## config.mk

```make
export PLATFORM = ihp-sg13g2
export DESIGN_NAME = bit_deserializer_flat
export DESIGN_NICKNAME = d
export VERILOG_FILES = /design/src/rtl/bit_deserializer_if.sv /design/src/rtl/bit_deserializer.sv /design/src/flat_wrapper.sv
export SDC_FILE = /design/constraint.sdc
export NUM_CORES = 1
export LEC_CHECK = 0
export BUFFER_PORTS_ARGS = -buffer_cell sg13g2_buf_2
export CORE_AREA = 18 18 81 84
export DETAILED_ROUTE_END_ITERATION = 6
export DIE_AREA = 0 0 99 102
export GPL_TIMING_DRIVEN = 0
export PLACE_DENSITY_LB_ADDON = 0.25
export SKIP_CTS_REPAIR_TIMING = 1
export SLEW_MARGIN = 20
export SYNTH_ARGS = -nofsm -noshare
export SYNTH_HDL_FRONTEND = slang
export SYNTH_SLANG_ARGS = --single-unit
```

## constraint.sdc

```tcl
create_clock -name clk_i -period 1.05 [get_ports clk_i]
set_input_delay 0.1575 -clock clk_i [delete_from_list [all_inputs] [get_ports clk_i]]
set_output_delay 0.1575 -clock clk_i [all_outputs]
set_load 0.01 [all_outputs]
```

## src/rtl/bit_deserializer_if.sv

```systemverilog
// Serial bit input and parallel word output bundle for bit_deserializer.
// The master side drives the serial stream; the slave side is the deserializer.
interface bit_deserializer_if #(
  parameter int WIDTH = 8
);
  logic             data_i;
  logic             data_val_i;
  logic [WIDTH-1:0] data_o;
  logic             data_val_o;
  logic             busy_o;
  logic             drop_o;

  modport master (
    output data_i, data_val_i,
    input  data_o, data_val_o, busy_o, drop_o
  );

  modport slave (
    input  data_i, data_val_i,
    output data_o, data_val_o, busy_o, drop_o
  );
endinterface

```

## src/rtl/bit_deserializer.sv

```systemverilog
// Packs qualified serial bits into WIDTH-bit words with a one-cycle valid strobe.
// Partial words are discarded after TIMEOUT idle cycles and reported on drop_o.
module bit_deserializer #(
  parameter int WIDTH     = 8,
  parameter int MSB_FIRST = 1,
  parameter int TIMEOUT   = 16
) (
  input  logic              clk_i,
  input  logic              srst_i,
  bit_deserializer_if.slave bus
);
  localparam int CW = $clog2(WIDTH) + 1;

  typedef enum logic {IDLE = 1'b0, COLLECT = 1'b1} state_t;

  state_t           state_q, state_d;
  logic [CW-1:0]    cnt_q, cnt_d;
  logic [WIDTH-1:0] sh_q, sh_nxt, data_q;
  logic             val_q, drop_q;
  logic             word_done, drop_d, gap_hit;

  // Completed word is taken from sh_nxt so it already includes the current bit.
  always_comb begin
    if (MSB_FIRST != 0) sh_nxt = {sh_q[WIDTH-2:0], bus.data_i};
    else                sh_nxt = {bus.data_i, sh_q[WIDTH-1:1]};
  end

  generate
    if (TIMEOUT > 0) begin : g_gap
      localparam int GW = $clog2(TIMEOUT + 1);
      logic [GW-1:0] gap_q;

      assign gap_hit = (state_q == COLLECT) && !bus.data_val_i &&
                       (gap_q == GW'(TIMEOUT - 1));

      always_ff @(posedge clk_i) begin
        if (srst_i || bus.data_val_i || state_q != COLLECT || gap_hit)
          gap_q <= '0;
        else if (gap_q != GW'(TIMEOUT))
          gap_q <= gap_q + GW'(1);
      end
    end else begin : g_nogap
      assign gap_hit = 1'b0;
    end
  endgenerate

  always_comb begin
    state_d   = state_q;
    cnt_d     = cnt_q;
    word_done = 1'b0;
    drop_d    = 1'b0;
    if (bus.data_val_i) begin
      if (cnt_q == CW'(WIDTH - 1)) begin
        word_done = 1'b1;
        cnt_d     = '0;
        state_d   = IDLE;
      end else begin
        cnt_d   = cnt_q + CW'(1);
        state_d = COLLECT;
      end
    end else if (gap_hit) begin
      drop_d  = 1'b1;
      cnt_d   = '0;
      state_d = IDLE;
    end
  end

  always_ff @(posedge clk_i) begin
    if (srst_i) begin
      state_q <= IDLE;
      cnt_q   <= '0;
      sh_q    <= '0;
      data_q  <= '0;
      val_q   <= 1'b0;
      drop_q  <= 1'b0;
    end else begin
      state_q <= state_d;
      cnt_q   <= cnt_d;
      if (bus.data_val_i) sh_q   <= sh_nxt;
      if (word_done)      data_q <= sh_nxt;
      val_q  <= word_done;
      drop_q <= drop_d;
    end
  end

  assign bus.data_o     = data_q;
  assign bus.data_val_o = val_q;
  assign bus.drop_o     = drop_q;
  assign bus.busy_o     = (state_q == COLLECT);
endmodule

```

## src/flat_wrapper.sv

```systemverilog
// flat-port wrapper written by rule: the top's interface ports become plain ports
module bit_deserializer_flat 
#(
  parameter int WIDTH     = 8,
  parameter int MSB_FIRST = 1,
  parameter int TIMEOUT   = 16
)
  (clk_i, srst_i, bus_data_i, bus_data_val_i, bus_data_o, bus_data_val_o, bus_busy_o, bus_drop_o);
  bit_deserializer_if #(.WIDTH(WIDTH)) bus_i ();
  input  logic clk_i;
  input  logic srst_i;
  input wire logic [$bits(bus_i.data_i)-1:0] bus_data_i;
  input wire logic [$bits(bus_i.data_val_i)-1:0] bus_data_val_i;
  output wire logic [$bits(bus_i.data_o)-1:0] bus_data_o;
  output wire logic [$bits(bus_i.data_val_o)-1:0] bus_data_val_o;
  output wire logic [$bits(bus_i.busy_o)-1:0] bus_busy_o;
  output wire logic [$bits(bus_i.drop_o)-1:0] bus_drop_o;
  assign bus_i.data_i = bus_data_i;
  assign bus_i.data_val_i = bus_data_val_i;
  assign bus_data_o = bus_i.data_o;
  assign bus_data_val_o = bus_i.data_val_o;
  assign bus_busy_o = bus_i.busy_o;
  assign bus_drop_o = bus_i.drop_o;
  bit_deserializer #(.WIDTH(WIDTH), .MSB_FIRST(MSB_FIRST), .TIMEOUT(TIMEOUT)) u_core (.clk_i(clk_i), .srst_i(srst_i), .bus(bus_i));
endmodule
```

==> results of run 1 <==
worst max-delay path by stage:
stage,endpoint,cells after the start
finish,u_core.bus.data_o[7],6
global route,u_core.bus.data_o[7],6
CTS,u_core.bus.data_o[7],5
detailed placement,u_core.bus.data_o[7],5
global placement,u_core.bus.data_o[0],4
floorplan,u_core.cnt_q[3],4
kinds of logic after synthesis:
group           share of synthesized area
compound gates                    0.09763
xor+xnor                          0.03457
buf+inv                           0.01556
flops                              0.6301
mux                              0.008643
other cells                      0.003457
simple gates                       0.2100
layout make-up:
class                      count  area, sq um  area share
clock buffer                   5        45.36     0.01778
timing repair buffer          22        210.5     0.08250
buffer                         3        21.77    0.008535
tie                           27        196.0     0.07681
multi-input combinational     74        736.6      0.2888
inverter                       2        10.89    0.004267
sequential                    27         1325      0.5192
clock inverter                 1        5.443    0.002134
per-stage QoR:
stage | TNS [ns] | utilization | total power, uW | instances
after floorplan | 0 | - | 1469 | 133
after global placement | 0 | 0.6023 | 1485 | 147
after detailed placement | -0.3291 | 0.6113 | 1491 | 152
after CTS | -0.6037 | 0.6240 | 1775 | 158
after global routing | 0 | 0.6362 | 1826 | 161
final | 0 | 0.6362 | 1763 | 161
sequential cells by signal, summed over array words and instances, names as in the netlist:
signal / flops
u_core.bus.busy_o: 1
u_core.bus.data_o: 8
u_core.bus.data_val_o: 1
u_core.bus.drop_o: 1
u_core.cnt_q: 4
u_core.g_gap.gap_q: 5
u_core.sh_q: 7
layout by cell type, fill, tap and decap left out, drive strengths merged:
| master | n |
|---|---|
| mux2 | 1 |
| nand3 | 3 |
| nor2 | 8 |
| and4 | 1 |
| nand2b | 9 |
| nand2 | 10 |
| tiehi | 27 |
| nor3 | 3 |
| and3 | 1 |
| inv | 3 |
| xor2 | 3 |
| a21oi | 9 |
| a21o | 8 |
| and2 | 8 |
| nand3b | 2 |
| dfrbpq | 27 |
| buf | 30 |
| nor4 | 1 |
| xnor2 | 2 |
| a22oi | 2 |
| nor2b | 3 |
power by group through the flow:
| stage | Clock (uW) | Sequential (uW) | Combinational (uW) |
|---|---|---|---|
| global placement | 0 | 1430 | 56.3 |
| CTS | 315 | 1400 | 62.5 |
| floorplan | 0 | 1430 | 41.3 |
| global route | 357 | 1390 | 73.7 |
| detailed placement | 0 | 1430 | 62.0 |
| finish | 299 | 1400 | 63.4 |
routing by layer:
layer	routed length, um	up-vias
Metal1	-	462
Metal2	1750	346
Metal3	1294	6
Metal4	35	0
Metal5	0	-
==> flow_metrics.py, run 1 <==
metrics = {
    "yosys": {
        "synth_top_flop_cell": "sg13g2_dfrbpq_1",
        "yosysTopAreaCellShare": 0.6301,
        "postSynthAreaPerCell_sq_um": 19.62,
        "synthDominantAreaCellType": "sg13g2_dfrbpq_1",
        "synth_most_common_cell": "sg13g2_dfrbpq_1",
        "synth_top_cells_by_area": "sg13g2_dfrbpq_1, sg13g2_a21o_1, sg13g2_a21oi_1",
        "yosys_warn_count": 1,
        "mapped_cells": 107,
        "synth.lib_cells_used.distinct": 23,
        "synth-seq-cells": 27,
        "netlist_area_sq_mm": 0.002099,
        "seq_area_frac_synth": 0.6301,
        "top_cell_types_by_occurrence_after_synthesis": "sg13g2_dfrbpq_1, sg13g2_nand2_1, sg13g2_a21oi_1, sg13g2_nand2b_1",
    },
    "timing": {
        "worst_slack_ns": 0.07456,
        "report.final.setup_viol": 0,
        "period_utilization": 0.9290,
        "worst_pin_slew_ns": 0.2148,
        "post-route-min-period_ns": 0.9754,
        "clock_skew_ns": 0.003398,
        "slew_headroom": 0.9143,
        "number_of_max_fanout_violations_in_the_final_report": 0,
        "maxClockFrequency_mhz": 1025,
        "timing_max_transition_violations_final": 0,
        "worst_hold_slack_ns": 0.1359,
        "finalHoldViolations": 0,
        "grt_setup_unrepaired": "no",
    },
    "critical_path": {
        "crit_path_end_kind": "flop",
        "critical_path.n_buffers_inverters": 2,
        "timing.reg2reg.worst_path_depth": 6,
        "arrival_ns": 1.06,
        "critical_register_to_register_path_endpoint": "u_core.bus.data_o[7]",
        "worst_path_max_delay_cell": "sg13g2_dfrbpq_2",
        "reg2reg_from": "u_core.cnt_q[0]",
        "setup.worst_path.class": "flop to flop",
        "critical_path.top_delay_family": "simple AND/OR/NAND/NOR gates",
        "crit_start": "u_core.cnt_q[0]",
        "cp.required_ns": 1.14,
        "reg2reg_setup_slack_ns": 0.07,
        "crit_path_cell_trace": "nand3_1 > buf_4 > nor3_2 > buf_8 > and2_1 > a21o_1",
        "element_type_at_the_critical_path_start": "flop",
        "worst-path-max-fanout": 8,
        "critPathMaxStageDelay_ns": 0.23,
    },
    "place": {
        "place.detailed.hpwl_um": 2406,
        "io_buffers": 14,
        "gp_congestion": 0.4705,
        "place_ws_ns": -0.05070,
        "placedInstanceArea_sq_mm": 0.002451,
    },
    "detailed_routing": {
        "routed_wire_length_per_instance_um": 19.12,
        "post-route-drc-count": 0,
        "initialDrtViolationCount": 37,
        "totalWireLength_um": 3079,
        "drt-pass1-iter-count": 4,
        "per_cell_via_count_in_the_routed_design": 5.056,
        "number_of_vias_in_the_routed_layout": 814,
        "antenna_violating_nets_left": 0,
    },
    "grt": {
        "grt_max_degree": 9,
        "number_of_global_route_vias_before_repair": 847,
        "grt_usage": 0.04787,
        "gr-usage-metal4": 0,
        "global_route.overflow_total": 0,
        "metal3_track_demand_over_resource_in_global_routing": 0.07544,
        "grt_pass1_wl_um": 5119,
        "grt_antenna_before_repair": 0,
        "grt_most_used_layer": "Metal2",
        "global_route.usage.metal2": 0.1204,
    },
    "power": {
        "power_per_cell_area_mw_per_mm2": 690.9,
        "power_switching_uw": 246.8,
        "switching_share": 0.1400,
        "power.clock.fraction": 0.170,
        "internal_power_uw": 1516,
        "ir_worst_vdd_uv": 13270,
        "leakagePower_uw": 0.1019,
        "power.combinational.fraction": 0.036,
        "power.share.sequential": 0.794,
    },
    "final_layout": {
        "final_layout_size_suffix_gt1_frac": 0.1553,
        "num-fill-cells": 202,
        "finish.net_count": 166,
        "flow.area_growth_from_synthesis_pct": 21.52,
        "design_area_sq_mm": 0.002551,
        "diodes": 0,
    },
    "clock_tree": {
        "numClockSinks": 27,
        "tritoncts": "done",
        "clockBufferDepth": 2,
        "clk-insertion-delay-late_ns": 0.20,
        "clockRootBuffer": "sg13g2_buf_2",
        "cts_made_buffers": 5,
        "clock_slew_seen_by_the_registers_of_the_worst_setup_and_hold_paths_ns": 0.08,
        "h-tree-depth": 2,
    },
    "job": {
        "cap_violations": 0,
    },
    "worst_hold_path": {
        "hold_path_startpoint": "srst_i",
        "endpoint_worst_hold": "u_core.bus.data_val_o",
        "holdPathStages": 2,
        "timing.hold.worst.class": "primary input to flop",
    },
    "outcome": {
        "outcome": "complete, no violations",
    },
    "floorplanning": {
        "ios": 15,
        "design.die.area_sq_mm": 0.01010,
        "initial_core_util": 0.5235,
        "core_area_sq_mm": 0.004010,
        "die_y_um": 102,
        "width_of_the_chip_um": 99,
        "nWellTaps": 0,
        "placementRows": 17,
    },
}
(Power assumes the default switching activity.)
==> run 2: changes to the inputs <==
--- a/config.mk
+++ b/config.mk
@@ -9,8 +9,10 @@
 export CORE_AREA = 18 18 81 84
 export DETAILED_ROUTE_END_ITERATION = 6
 export DIE_AREA = 0 0 99 102
+export GPL_ROUTABILITY_DRIVEN = 0
 export GPL_TIMING_DRIVEN = 0
 export PLACE_DENSITY_LB_ADDON = 0.25
+export REMOVE_ABC_BUFFERS = 1
 export SKIP_CTS_REPAIR_TIMING = 1
 export SLEW_MARGIN = 20
 export SYNTH_ARGS = -nofsm -noshare
==> flow_metrics.py, run 2 (same netlist as run 1, synthesis figures left out) <==
metrics = {
    "grt": {
        "grt_max_degree": 9,
        "grt_usage": 0.04829,
        "global_route.overflow_total": 0,
        "grt_antenna_before_repair": 0,
        "grt_pass1_wl_um": 5191,
        "number_of_global_route_vias_before_repair": 834,
    },
    "detailed_routing": {
        "antenna_violating_nets_left": 0,
        "routed_wire_length_per_instance_um": 20.59,
        "wl_metal2_um": 1976,
        "totalWireLength_um": 3294,
        "drt-pass1-iter-count": 4,
        "post-route-drc-count": 0,
        "detailroute.wirelength.metal3_um": 1278,
        "number_of_vias_in_the_routed_layout": 847,
        "initialDrtViolationCount": 35,
        "dr_wl_metal4_um": 39,
        "per_cell_via_count_in_the_routed_design": 5.294,
    },
    "power": {
        "power_switching_uw": 249.5,
        "power.share.sequential": 0.793,
        "ir_worst_vdd_uv": 3788,
        "report.power.total_uw": 1766,
        "power.clock.fraction": 0.170,
        "leakagePower_uw": 0.1023,
        "power_per_cell_area_mw_per_mm2": 695.8,
        "switching_share": 0.1413,
        "power.combinational.fraction": 0.037,
        "internal_power_uw": 1517,
    },
    "timing": {
        "grt_setup_unrepaired": "no",
        "report.final.setup_viol": 0,
        "slew_headroom": 0.9028,
        "worst_hold_slack_ns": 0.1407,
        "worst_pin_slew_ns": 0.2438,
        "clock_skew_ns": 0.008802,
        "finalHoldViolations": 0,
        "timing_max_transition_violations_final": 0,
        "period_utilization": 0.9185,
        "maxClockFrequency_mhz": 1037,
        "post-route-min-period_ns": 0.9644,
        "number_of_max_fanout_violations_in_the_final_report": 0,
    },
    "critical_path": {
        "crit_start": "u_core.cnt_q[0]",
        "worst-path-max-fanout": 8,
        "reg2reg_from": "u_core.cnt_q[0]",
        "reg2reg_setup_slack_ns": 0.09,
        "crit_path_cell_trace": "nand3_1 > nor3_2 > buf_4 > and2_1 > a21o_1",
        "cp.required_ns": 1.14,
        "critical_register_to_register_path_endpoint": "u_core.bus.data_o[5]",
        "timing.reg2reg.worst_path_depth": 5,
        "crit_path_end_kind": "flop",
        "setup.worst_path.class": "flop to flop",
        "arrival_ns": 1.05,
        "element_type_at_the_critical_path_start": "flop",
        "critical_path.endpoint": "u_core.bus.data_o[5]",
        "critPathMaxStageDelay_ns": 0.23,
        "worst_path_max_delay_cell": "sg13g2_dfrbpq_2",
    },
    "floorplanning": {
        "initial_core_util": 0.5235,
        "placementRows": 17,
        "nWellTaps": 0,
        "ios": 15,
        "core_area_sq_mm": 0.004010,
        "width_of_the_chip_um": 99,
        "design.die.area_sq_mm": 0.01010,
        "die_y_um": 102,
    },
    "clock_tree": {
        "clockBufferDepth": 2,
        "cts_made_buffers": 5,
        "clock_slew_seen_by_the_registers_of_the_worst_setup_and_hold_paths_ns": 0.08,
        "tritoncts": "done",
        "numClockSinks": 27,
        "h-tree-depth": 2,
        "clockRootBuffer": "sg13g2_buf_2",
        "clk-insertion-delay-late_ns": 0.21,
    },
    "job": {
        "cap_violations": 0,
    },
    "final_layout": {
        "flow.area_growth_from_synthesis_pct": 20.92,
        "multiInputGateArea_sq_um": 736.6,
        "diodes": 0,
        "finish.net_count": 165,
        "final_layout_size_suffix_gt1_frac": 0.1688,
        "layout_common_cells": "sg13g2_tiehi, sg13g2_dfrbpq_1, sg13g2_buf_2",
        "seq_cell_area_sq_mm": 0.001326,
        "largest_register_ffs": 8,
        "num-fill-cells": 204,
        "most_frequent_standard_cell_in_the_layout_excluding_fill_and_tap_cells": "sg13g2_tiehi",
    },
    "worst_hold_path": {
        "timing.hold.worst.class": "primary input to flop",
    },
    "place": {
        "io_buffers": 14,
        "place.detailed.hpwl_um": 2476,
    },
    "outcome": {
        "outcome": "complete, no violations",
    },
}
-- run 2: critical path, delay by kind of cell, from the launching register on --
| kind | cells | cell delay, ns |
|---|---|---|
| compound gates | 1 | 0.07 |
| flops | 1 | 0.23 |
| buf+inv | 1 | 0.15 |
| simple gates | 3 | 0.41 |
-- run 2: how the worst min path moves through the flow --
| stage | cells after the start | to | slack [ns] | start |
|---|---|---|---|---|
| after floorplan | 1 | u_core.cnt_q[0] | 0.21 | srst_i |
| after global placement | 1 | u_core.cnt_q[3] | 0.27 | u_core.cnt_q[3] |
| after detailed placement | 1 | u_core.cnt_q[3] | 0.28 | u_core.cnt_q[3] |
| after CTS | 3 | u_core.sh_q[0] | 0.14 | bus_data_i |
| after global routing | 3 | u_core.sh_q[0] | 0.13 | bus_data_i |
| final | 3 | u_core.sh_q[0] | 0.14 | bus_data_i |
-- run 2: area by class of cell --
class | instances | area share
repair buffers | 24 | 0.08578
clock buffers | 5 | 0.01787
tie cells | 27 | 0.07720
inverters | 2 | 0.004289
clock inverters | 1 | 0.002144
multi-input cells | 74 | 0.2902
flip-flops and latches | 27 | 0.5225
-- run 2: per-layer routing --
metal,up-vias,global-route usage,part of all wire
Metal2,379,0.1331,0.60
Metal3,10,0.06689,0.39
Metal4,0,0,0.012
Metal1,458,-,-
Metal5,-,0,0
-- run 2: metrics by stage --
step                      instances  setup TNS, ns  setup WS [ns]  cell area (sq um)  utilization
final                           160              0        0.08560               2538       0.6330
after global routing            160              0       0.007446               2538       0.6330
after CTS                       158       -0.01708       -0.01418               2502       0.6240
after detailed placement        152         -1.468        -0.1854               2451       0.6113
after global placement          144       -0.02895      -0.008104               2393       0.5968
after floorplan                 130              0         0.1985               2266            -
-- run 2: power groups by stage --
stage / clock network (uW) / registers [uW] / logic (uW)
6_report: 300 / 1400 / 65.6
5_1_grt: 350 / 1400 / 73.1
4_1_cts: 314 / 1400 / 61.4
3_5_place_dp: 0 / 1430 / 61.2
3_3_place_gp: 0 / 1430 / 53.5
2_1_floorplan: 0 / 1430 / 34.1
==> run 3: changes to the inputs <==
--- a/config.mk
+++ b/config.mk
@@ -11,7 +11,8 @@
 export DIE_AREA = 0 0 99 102
 export GPL_ROUTABILITY_DRIVEN = 0
 export GPL_TIMING_DRIVEN = 0
-export PLACE_DENSITY_LB_ADDON = 0.25
+export MAX_ROUTING_LAYER = Metal4
+export PLACE_DENSITY = 0.77
 export REMOVE_ABC_BUFFERS = 1
 export SKIP_CTS_REPAIR_TIMING = 1
 export SLEW_MARGIN = 20
==> flow_metrics.py, run 3 (same netlist as run 1, synthesis figures left out) <==
metrics = {
    "outcome": {
        "outcome": "complete, no violations",
    },
    "detailed_routing": {
        "totalWireLength_um": 3161,
        "routed_wire_length_per_instance_um": 19.76,
        "per_cell_via_count_in_the_routed_design": 5.131,
        "initialDrtViolationCount": 39,
        "drt-pass1-iter-count": 4,
        "antenna_violating_nets_left": 0,
        "number_of_vias_in_the_routed_layout": 821,
        "post-route-drc-count": 0,
    },
    "place": {
        "place.detailed.hpwl_um": 2478,
        "placedInstanceArea_sq_mm": 0.002451,
        "io_buffers": 14,
    },
    "power": {
        "switching_share": 0.1413,
        "power.share.sequential": 0.793,
        "power_per_cell_area_mw_per_mm2": 697.7,
        "leakagePower_uw": 0.09917,
        "power.clock.fraction": 0.171,
        "power_switching_uw": 249.3,
        "ir_worst_vdd_uv": 3329,
        "power.combinational.fraction": 0.036,
        "internal_power_uw": 1515,
    },
    "timing": {
        "maxClockFrequency_mhz": 1009,
        "post-route-min-period_ns": 0.9910,
        "period_utilization": 0.9438,
        "tns_ns": 0,
        "finalHoldViolations": 0,
        "slew_headroom": 0.9088,
        "report.final.setup_viol": 0,
        "worst_pin_slew_ns": 0.2287,
        "clock_skew_ns": 0.008514,
        "timing_max_transition_violations_final": 0,
        "worst_hold_slack_ns": 0.1385,
        "number_of_max_fanout_violations_in_the_final_report": 0,
    },
    "critical_path": {
        "worst_path_max_delay_cell": "sg13g2_dfrbpq_1",
        "worst-path-max-fanout": 8,
        "cp.required_ns": 1.14,
        "arrival_ns": 1.08,
        "critical_path.n_buffers_inverters": 1,
        "critical_path.top_delay_family": "simple AND/OR/NAND/NOR gates",
        "setup.worst_path.class": "flop to flop",
        "critPathMaxStageDelay_ns": 0.24,
        "crit_path_cell_trace": "nand3_1 > nor3_2 > buf_2 > and2_1 > a21o_1",
        "crit_start": "u_core.cnt_q[1]",
        "reg2reg_from": "u_core.cnt_q[1]",
        "crit_path_end_kind": "flop",
        "element_type_at_the_critical_path_start": "flop",
    },
    "final_layout": {
        "flow.area_growth_from_synthesis_pct": 20.48,
        "diodes": 0,
        "largest_register_ffs": 8,
        "finish.net_count": 165,
        "final_layout_size_suffix_gt1_frac": 0.1563,
        "design_area_sq_mm": 0.002529,
        "most_frequent_standard_cell_in_the_layout_excluding_fill_and_tap_cells": "sg13g2_tiehi",
        "utilization": 0.6308,
        "layout_common_cells": "sg13g2_tiehi, sg13g2_dfrbpq_1, sg13g2_buf_2",
        "num-fill-cells": 220,
    },
    "clock_tree": {
        "clock_slew_seen_by_the_registers_of_the_worst_setup_and_hold_paths_ns": 0.08,
        "cts_made_buffers": 5,
        "h-tree-depth": 2,
        "clk-insertion-delay-late_ns": 0.21,
        "clockRootBuffer": "sg13g2_buf_2",
        "clockBufferDepth": 2,
        "tritoncts": "done",
        "numClockSinks": 27,
    },
    "grt": {
        "number_of_global_route_vias_before_repair": 827,
        "grt_max_degree": 9,
        "grt_usage": 0.06724,
        "global_route.overflow_total": 0,
        "grt_antenna_before_repair": 0,
        "grt_pass1_wl_um": 5284,
    },
    "floorplanning": {
        "initial_core_util": 0.5235,
        "design.die.area_sq_mm": 0.01010,
        "width_of_the_chip_um": 99,
        "ios": 15,
        "core_area_sq_mm": 0.004010,
        "placementRows": 17,
        "die_y_um": 102,
        "nWellTaps": 0,
    },
    "worst_hold_path": {
        "hold_path_startpoint": "bus_data_i",
        "timing.hold.worst.class": "primary input to flop",
    },
    "job": {
        "cap_violations": 0,
    },
}
## run 3: changes by cell type in the layout (fill, tap and decap cells not counted)
cell | before | now
sg13g2_buf_1 | 6 | 7
sg13g2_buf_4 | 2 | 1
sg13g2_dfrbpq_1 | 25 | 26
sg13g2_dfrbpq_2 | 2 | 1
## run 3: final cells by class
cell class	count	area, sq um	area share
clock inverter	1	5.443	0.002152
timing repair buffer	24	210.5	0.08321
tie	27	196.0	0.07748
multi-input combinational	74	736.6	0.2912
sequential	27	1325	0.5237
clock buffer	5	45.36	0.01793
inverter	2	10.89	0.004304
## run 3: worst reg2reg max path, stage by stage (launching register included)
cell and delay, ns:
sg13g2_dfrbpq_1 0.24, sg13g2_nand3_1 0.17, sg13g2_nor3_2 0.15, sg13g2_buf_2 0.15, sg13g2_and2_1 0.11, sg13g2_a21o_1 0.06
## run 3: routing by layer
metal | share of wire | wire [um] | GRT usage | vias up
Metal5 | 0 | 0 | - | -
Metal4 | 0.029 | 91 | 0 | 0
Metal3 | 0.37 | 1183 | 0.06466 | 13
Metal2 | 0.60 | 1886 | 0.1378 | 350
Metal1 | - | - | - | 458
## run 3: power by group through the flow
stage,clock network (uW),registers [uW],logic [uW]
after floorplan,0,1430,34.1
after global placement,0,1430,53.0
after detailed placement,0,1430,60.7
after CTS,314,1400,60.9
after global routing,366,1390,72.0
final,301,1400,63.2
## run 3: metrics by stage
step	setup WS, ns	instances	power, uW
2_1_floorplan	0.1985	130	1462
3_3_place_gp	0.01934	144	1481
3_5_place_dp	-0.1456	152	1490
4_1_cts	-0.005377	158	1773
5_1_grt	-0.02414	160	1831
6_report	0.05900	160	1765
## run 3: final timing paths
kind | to | slack, ns | cells past startpoint
setup reg to reg | u_core.bus.data_o[7] | 0.06 | 5
setup / recovery | u_core.bus.data_o[7] | 0.06 | 5
hold reg to reg | u_core.cnt_q[3] | 0.31 | 1
hold / removal | u_core.sh_q[0] | 0.14 | 3
